**src/rtl/mp_ooo_tag_array_ctrl.sv**
```systemverilog
// Single-port tag store with per-entry valid bits, bit-masked writes, flash invalidate and a post-reset init sweep.
// Optional even parity per entry and the perr0 output are enabled by defining TAG_ARRAY_PARITY_EN.
module mp_ooo_tag_array_ctrl #(
   parameter int unsigned           DATA_WIDTH = 21,
   parameter int unsigned           ADDR_WIDTH = 6,
   parameter logic [DATA_WIDTH-1:0] INIT_VALUE = '0
) (
   input  logic                  clk0,
   input  logic                  rst0,
   input  logic                  csb0,
   input  logic                  web0,
   input  logic [ADDR_WIDTH-1:0] addr0,
   input  logic [DATA_WIDTH-1:0] din0,
   input  logic [DATA_WIDTH-1:0] wmask0,
   input  logic                  inv0,
   output logic                  ready0,
   output logic [DATA_WIDTH-1:0] dout0,
   output logic                  dout_valid0
`ifdef TAG_ARRAY_PARITY_EN
   ,
   output logic                  perr0
`endif
);

   localparam int unsigned RAM_DEPTH = 1 << ADDR_WIDTH;
   localparam int unsigned CNT_W     = ADDR_WIDTH + 1;
`ifdef TAG_ARRAY_PARITY_EN
   localparam int unsigned MEM_W     = DATA_WIDTH + 1;
`else
   localparam int unsigned MEM_W     = DATA_WIDTH;
`endif

   typedef enum logic {
      ST_INIT = 1'b0,
      ST_IDLE = 1'b1
   } state_t;

   state_t                  state, state_nxt;
   logic [CNT_W-1:0]        cnt, cnt_nxt;
   logic [ADDR_WIDTH-1:0]   addr_reg, addr_reg_nxt;
   logic [RAM_DEPTH-1:0]    valid, valid_nxt;
   logic [MEM_W-1:0]        mem [RAM_DEPTH];

   logic                    mem_we;
   logic [ADDR_WIDTH-1:0]   mem_addr;
   logic [MEM_W-1:0]        mem_wdata;
   logic [MEM_W-1:0]        init_word;
   logic [MEM_W-1:0]        wr_word;
   logic [DATA_WIDTH-1:0]   merged;
   logic [MEM_W-1:0]        rd_word;

   // Merge new data into the currently stored tag under the bit mask.
   always_comb begin
      merged = (mem[addr0][DATA_WIDTH-1:0] & ~wmask0) | (din0 & wmask0);
`ifdef TAG_ARRAY_PARITY_EN
      wr_word   = {^merged, merged};
      init_word = {^INIT_VALUE, INIT_VALUE};
`else
      wr_word   = merged;
      init_word = INIT_VALUE;
`endif
   end

   // Next-state: init sweep, then request accept / flash invalidate.
   always_comb begin
      state_nxt    = state;
      cnt_nxt      = cnt;
      addr_reg_nxt = addr_reg;
      valid_nxt    = valid;
      mem_we       = 1'b0;
      mem_addr     = '0;
      mem_wdata    = '0;
      case (state)
         ST_INIT: begin
            mem_we    = 1'b1;
            mem_addr  = cnt[ADDR_WIDTH-1:0];
            mem_wdata = init_word;
            valid_nxt = '0;
            cnt_nxt   = cnt + CNT_W'(1);
            if (cnt == CNT_W'(RAM_DEPTH - 1)) begin
               state_nxt = ST_IDLE;
            end
         end
         ST_IDLE: begin
            if (inv0) begin
               valid_nxt = '0;
            end
            if (!csb0) begin
               addr_reg_nxt = addr0;
               if (!web0) begin
                  mem_we           = 1'b1;
                  mem_addr         = addr0;
                  mem_wdata        = wr_word;
                  valid_nxt[addr0] = 1'b1;
               end
            end
         end
         default: state_nxt = ST_INIT;
      endcase
   end

   always_ff @(posedge clk0 or posedge rst0) begin
      if (rst0) begin
         state    <= ST_INIT;
         cnt      <= '0;
         addr_reg <= '0;
         valid    <= '0;
      end else begin
         state    <= state_nxt;
         cnt      <= cnt_nxt;
         addr_reg <= addr_reg_nxt;
         valid    <= valid_nxt;
      end
   end

   // Tag storage carries no reset; the sweep initialises it.
   always_ff @(posedge clk0) begin
      if (mem_we) begin
         mem[mem_addr] <= mem_wdata;
      end
   end

   // Read port is combinational off the registered index; quiet until the sweep completes.
   always_comb begin
      rd_word     = mem[addr_reg];
      ready0      = (state == ST_IDLE);
      dout0       = ready0 ? rd_word[DATA_WIDTH-1:0] : '0;
      dout_valid0 = ready0 & valid[addr_reg];
`ifdef TAG_ARRAY_PARITY_EN
      perr0       = dout_valid0 & (^rd_word);
`endif
   end

endmodule
```
**config.mk**
```make
export PLATFORM = ihp-sg13g2
export DESIGN_NAME = mp_ooo_tag_array_ctrl
export DESIGN_NICKNAME = d
export VERILOG_FILES = /design/src/rtl/mp_ooo_tag_array_ctrl.sv
export SDC_FILE = /design/constraint.sdc
export NUM_CORES = 2
export LEC_CHECK = 0
export ABC_AREA = 1
export ABC_CLOCK_PERIOD_IN_PS = 2100
export BUFFER_PORTS_ARGS = -buffer_cell sg13g2_buf_4
export CAP_MARGIN = 0
export CORE_MARGIN = 35
export CORE_UTILIZATION = 32
export DETAILED_ROUTE_END_ITERATION = 8
export GPL_ROUTABILITY_DRIVEN = 0
export PLACE_DENSITY = 0.53
export SYNTH_ARGS = -nofsm -noshare
export SYNTH_HDL_FRONTEND = slang
export SYNTH_SLANG_ARGS = --single-unit
```
**constraint.sdc**
```tcl
create_clock -name clk0 -period 2.1 [get_ports clk0]
set_clock_uncertainty 0.15 [all_clocks]
set_input_delay 0.105 -clock clk0 [delete_from_list [all_inputs] [get_ports clk0]]
set_output_delay 0.105 -clock clk0 [all_outputs]
set_load 0.05 [all_outputs]
```
# == Word level (Yosys, flattened, before mapping) ==
# Memory sizes are Yosys's and may differ from the RTL's.
# Index checks and enable logic that the tools add are counted.
# totals
reg_bits,78
wordCells,43
out_inout_bits,23
ram_bits,1344
inputBits,53
mem_bits_ro,0
latch_bits,0
memories,1
# memory_table
name,depth,word_bits,read_ports,rd_ports_with_merged_regs,wr,line_no,source
mem,64,21,2,0,1,42,logic [MEM_W-1:0] mem [RAM_DEPTH];
# classes
n_reduce_logical,2
div_mod_pow,0
shifts,0
bitwise,8
n_addsub,1
muxes,23
n_eq_ne,1
magnitude_cmp,3
n_mul,0
# op_table
operator,count
2-to-1 mux 64 bit,4
one-hot mux 64 bit (2 select lines),1
OR 64 bit,1
2-to-1 mux 21 bit,3
AND 21 bit,2
one-hot mux 21 bit (2 select lines),1
inverter 21 bit,1
OR 21 bit,1
less-than comparator 6 x 7 -> 1 bit (second input constant),2
2-to-1 mux 6 bit,2
one-hot mux 6 bit (2 select lines),1
2-to-1 mux 1 bit,8
adder 7 x 1 -> 7 bit (second input constant),1
== test 7 x 6 -> 1 bit (second input constant),1
binary-select mux 1 bit (select 6 bit),1
demux 1 bit (select 6 bit),1
greater-or-equal comparator 6 x 1 -> 1 bit (second input constant),1
inverter 1 bit,2
one-hot mux 1 bit (2 select lines),1
AND reduction 2 bit,1
AND 1 bit,1
logical AND 1 bit,1

# == Depth between registers and ports, before layout ==
# depth
word_depth,8
mapped_depth,20
mapped_depth_nobuf,13

# == Worst setup path after synthesis ==
# Ideal clock, no wire load.
# synth_path
kind,reg2reg
startpoint,register state (netlist: ready0)
endpoint,memory mem[27][13] (netlist name)
arrival_time_ns,1.511
synth_period_minus_slack_ns,1.778
path_slack_ns,0.322
path_stages_with_launch,16
setup_ns,0.117
n_path_buf,5
t_required_ns,1.833
path_cell_list,dfrbpq_1 buf_4 inv_4 nor2_2 inv_2 buf_8 o21ai_1 buf_8 inv_8 nor3_2 inv_4 nor2_2 buf_8 buf_16 nand3_1 nand2_2
# synth_between
elab_chain_len,4
elab_cells_between_ends,6
cone_classes,5 x mux; 1 x bitwise
# synth_rtl
item,line_no,source
from (decl),38,"state_t state, state_nxt;"
from (signal assigned),109,state <= state_nxt;
inverter 1 bit,-,
one-hot mux 1 bit (2 select lines),73,case (state)
2-to-1 mux 1 bit,118,if (mem_we) begin
2-to-1 mux 1 bit (implied by the code),119,mem[mem_addr] <= mem_wdata;
to (decl),42,
# Several ways; a longest one is shown, not always the timed one.

# == Worst setup path in the final report ==
# layout_path
startpoint,register addr_reg[0]
endpoint,output port dout0[20]
# layout_between
elab_chain_len,2
# layout_rtl
item,line_no,source
from (decl),40,"logic [ADDR_WIDTH-1:0] addr_reg, addr_reg_nxt;"
from (signal assigned),111,addr_reg <= addr_reg_nxt;
memory read (64 x 21 bit),-,
2-to-1 mux 21 bit,127,dout0 = ready0 ? rd_word[DATA_WIDTH-1:0] : '0;
to (decl),17,"output logic [DATA_WIDTH-1:0] dout0,"
# Every way passes these cells.

==> impl_results.md <==
- ANT nets after route: 0
- First-pass GRT wire length: approximately 860000 um
- Starting density of the core: 32.2%
- Area after DPL: 0.201 sq mm
- Filler cell count in the final layout: roughly 35000
- Synthesized-area fraction occupied by xor and xnor cells: 0.0496%
- Most flops, register: mem
- Congestion Overflow GR: 0
- Multiplexer share of the synthesized area: 0.0103%
- Post-synthesis compound-gate area fraction: 7.26%
- Via count normalized by instance count: approximately 6.2
- RSZ-0062 raised after global routing: true
- Area of all placed cells without fillers: 0.217 sq mm
- Pin slew with the least headroom to its limit: between 0.4 and 0.5 ns
- Power density over cell area: between 300 and 400 mW/mm^2
- Clock tree from TritonCTS: done
- Yosys synthesis warning count: 1
- Setup slack of the worst register-to-register path: approximately 0.10 ns
- Data required time at the worst endpoint: 1.85 ns
- Most area-consuming cells after synthesis: dfrbpq_1, nand2_1, nand3_1
- Max-slew violation count: 0
- TNS Setup: -20.13 ns
- Combinational family with the most area after synthesis: simple AND/OR/NAND/NOR gates
- GRT Util Overall: between 10% and 20%
- Final HPWL DP: 508000 um
- Largest register FFs: 1344
- Die Outline Area: 0.658 sq mm
- Post-route setup slack: -0.564 ns
- Simple-Gate Fraction of Synth Area: 36.4%
- Share of cells above drive strength 1: 16.9%
- Total number of H-tree levels: 5
- Quantity of I/O buffers inserted on ports: 75
- Minimum period implied by the final worst setup slack: between 2 and 3 ns
- Final-stage net count: between 15000 and 20000
- Max clock buf depth: 4
- Area added between synthesis and finish: 23.7%
- Largest regs: mem (1344), valid (64), cnt (7)
- Core Footprint: around 0.55 sq mm
- CP endpoint kind: output pin
- Post-synthesis cell count: about 13000
- Metal4 routed wirelength: 51800 um
- Number of placement rows: 195
- Tap cells: 0
- Syn Std Cell Area: between 0.15 and 0.2 sq mm
- Overall via count from detail_route: about 98000
- Status: complete, but fails checks
- I/O pins: 76
- Endpoints failing hold: 0
- Data arrival time of the critical path: between 2 and 2.5 ns
- Ratio of final minimum period to clock period: 127%
- FF+latch count, synth: 1422
- Pin count of the biggest net entering global routing: 17
- Drt initial violations: approximately 8100
- Detailed-routed wire length on Metal3: 294000 um
- Register clock-pin slew on the reported worst setup and hold paths: 0.03 ns
- Initial antenna violation count: 17
- Clock buffer count from CTS: 227
- Endpoints failing setup: 330
- Distinct cells, synth: 33
- Commonest non-fill, non-tap cell in the layout: nand2_1
- Cell taking the most area after synthesis: dfrbpq_1
- Avg Synthesized Cell Area: 13.9 sq um
- Relative slew slack: roughly four fifths
- Insertion delay to the later sink of the worst-skew pair: just under 0.5 ns
- Die width: 811 um
- Upper clock frequency limit: about 0.38 GHz
- Number of max-fanout violations in the final report: 2
- Die Span Y: 811 um
- Total Routed Length: 638000 um
- Failing checks: fanout limit, setup timing
- Reported leakage power: 21900 nW
- Register area share after synthesis: 39.6%
- Peak fanout along the critical path: 7
- Metal2 layer wirelength in the final routing: 290000 um
- Clk sink count: 1422
- DRC violation count after routing: 0
- Vias in the first global route: 92495
- Post-synth top area share: 39.6%
- DRT Pass-1 Iters: 7
- Commonest non-fill, non-tap cells in the layout: nand2_1, nand3_1, dfrbpq_1
- Worst-case vdd ir drop: 47.4 mV
- Crit start category: flop
- Clock root cell: buf_16
- Routed length per placed instance: 40.4 um
- Worst hold path type: reg2reg
- Worst Path Class, Setup: reg2out
- Max_cap viols: 0
-- Yosys cell counts, drive strengths merged --
cell       n
buf     1216
and2       2
nor2     560
a21oi    595
a21o      11
xor2       2
nand2   4555
xnor2      4
nor2b     35
inv      682
mux2       1
nand4      1
nand2b   323
a22oi     81
nand3   2414
nand3b    16
dfrbpq  1422
nor3      24
and3       2
tiehi      1
o21ai    697
-- layout make-up --
cell class,instances,area [sq um],share of cell area [%]
Multi-Input combinational cell,9323,77200,35.5
Sequential cell,1422,69700,32.1
Timing Repair Buffer,2796,45400,20.9
Clock buffer,241,10900,5.03
Tie cell,1344,9750,4.49
Inverter,682,4360,2.01
Antenna cell,4,21.8,0.0100
Clock inverter,2,10.9,0.00501
-- metal layers --
layer / part of all wire [%] / track usage (%)
Metal5: 0.51 / 0.139
Metal4: 8.1 / 1.15
Metal3: 46 / 20.3
Metal2: 45 / 27.3
-- worst max-delay path: stages (launching register included) --
cell,delay [ns]
dfrbpq_2,0.19
buf_8,0.09
buf_16,0.08
buf_16,0.09
buf_8,0.09
buf_1,0.19
a21oi_1,0.07
o21ai_1,0.06
nand3_1,0.16
buf_4,0.12
nand2_1,0.04
nand2_1,0.05
nand3_1,0.04
nand3_1,0.30
a21oi_2,0.21
buf_8,0.14
-- stage by stage --
step / setup slack, ns / power [W] / std cells / util, % / hold WS, ns
final: -0.564 / 0.0687 / 15814 / 39.8 / 0.128
after global routing: -0.893 / 0.0699 / 15810 / 39.8 / 0.000613
after CTS: -0.756 / 0.0683 / 15792 / 39.6 / 0.00930
after detailed placement: -0.939 / 0.0423 / 15454 / 36.9 / 0.124
after global placement: -0.765 / 0.0423 / 15450 / 36.9 / 0.130
after floorplan: 0.283 / 0.0398 / 13987 / - / 0.0954
-- what timing repair did --
action	CTS	global route
resized for setup	302	121
setup buffers	38	29
hold buffers	77	5
endpoints found under the hold margin	1358	253
pin swaps	106	90
endpoints found under the setup margin	202	1366
-- cells by family after synthesis --
| family | count (synthesis) |
|---|---|
| compound gates | 1384 |
| xor+xnor | 6 |
| buf+inv | 1898 |
| flops | 1422 |
| mux | 1 |
| other cells | 1 |
| simple gates | 7932 |
-- report_power, final --
part	internal, W	switching (W)	total [W]
sequential	0.0367	0.0000128	0.0367
clock	0.0167	0.00945	0.0262
combinational	0.00231	0.00353	0.00584
total	0.0557	0.0130	0.0687
-- final timing paths --
check                                   startpoint  depth (start not counted)               endpoint
max                        addr_reg[0]$_DFFE_PP0P_                         15              dout0[20]
min                             cnt[6]$_DFFE_PP0N_                          1     cnt[6]$_DFFE_PP0N_
max reg2reg                       ready0$_DFF_PP0_                         10  mem[63][16]$_DFFE_PP_
min reg2reg                     cnt[6]$_DFFE_PP0N_                          1     cnt[6]$_DFFE_PP0N_
max in group asynchronous                     rst0                          6    valid[59]$_DFF_PP0_
min in group asynchronous                     rst0                          4     valid[0]$_DFF_PP0_
Note: power is estimated with default switching activity, not from simulation.
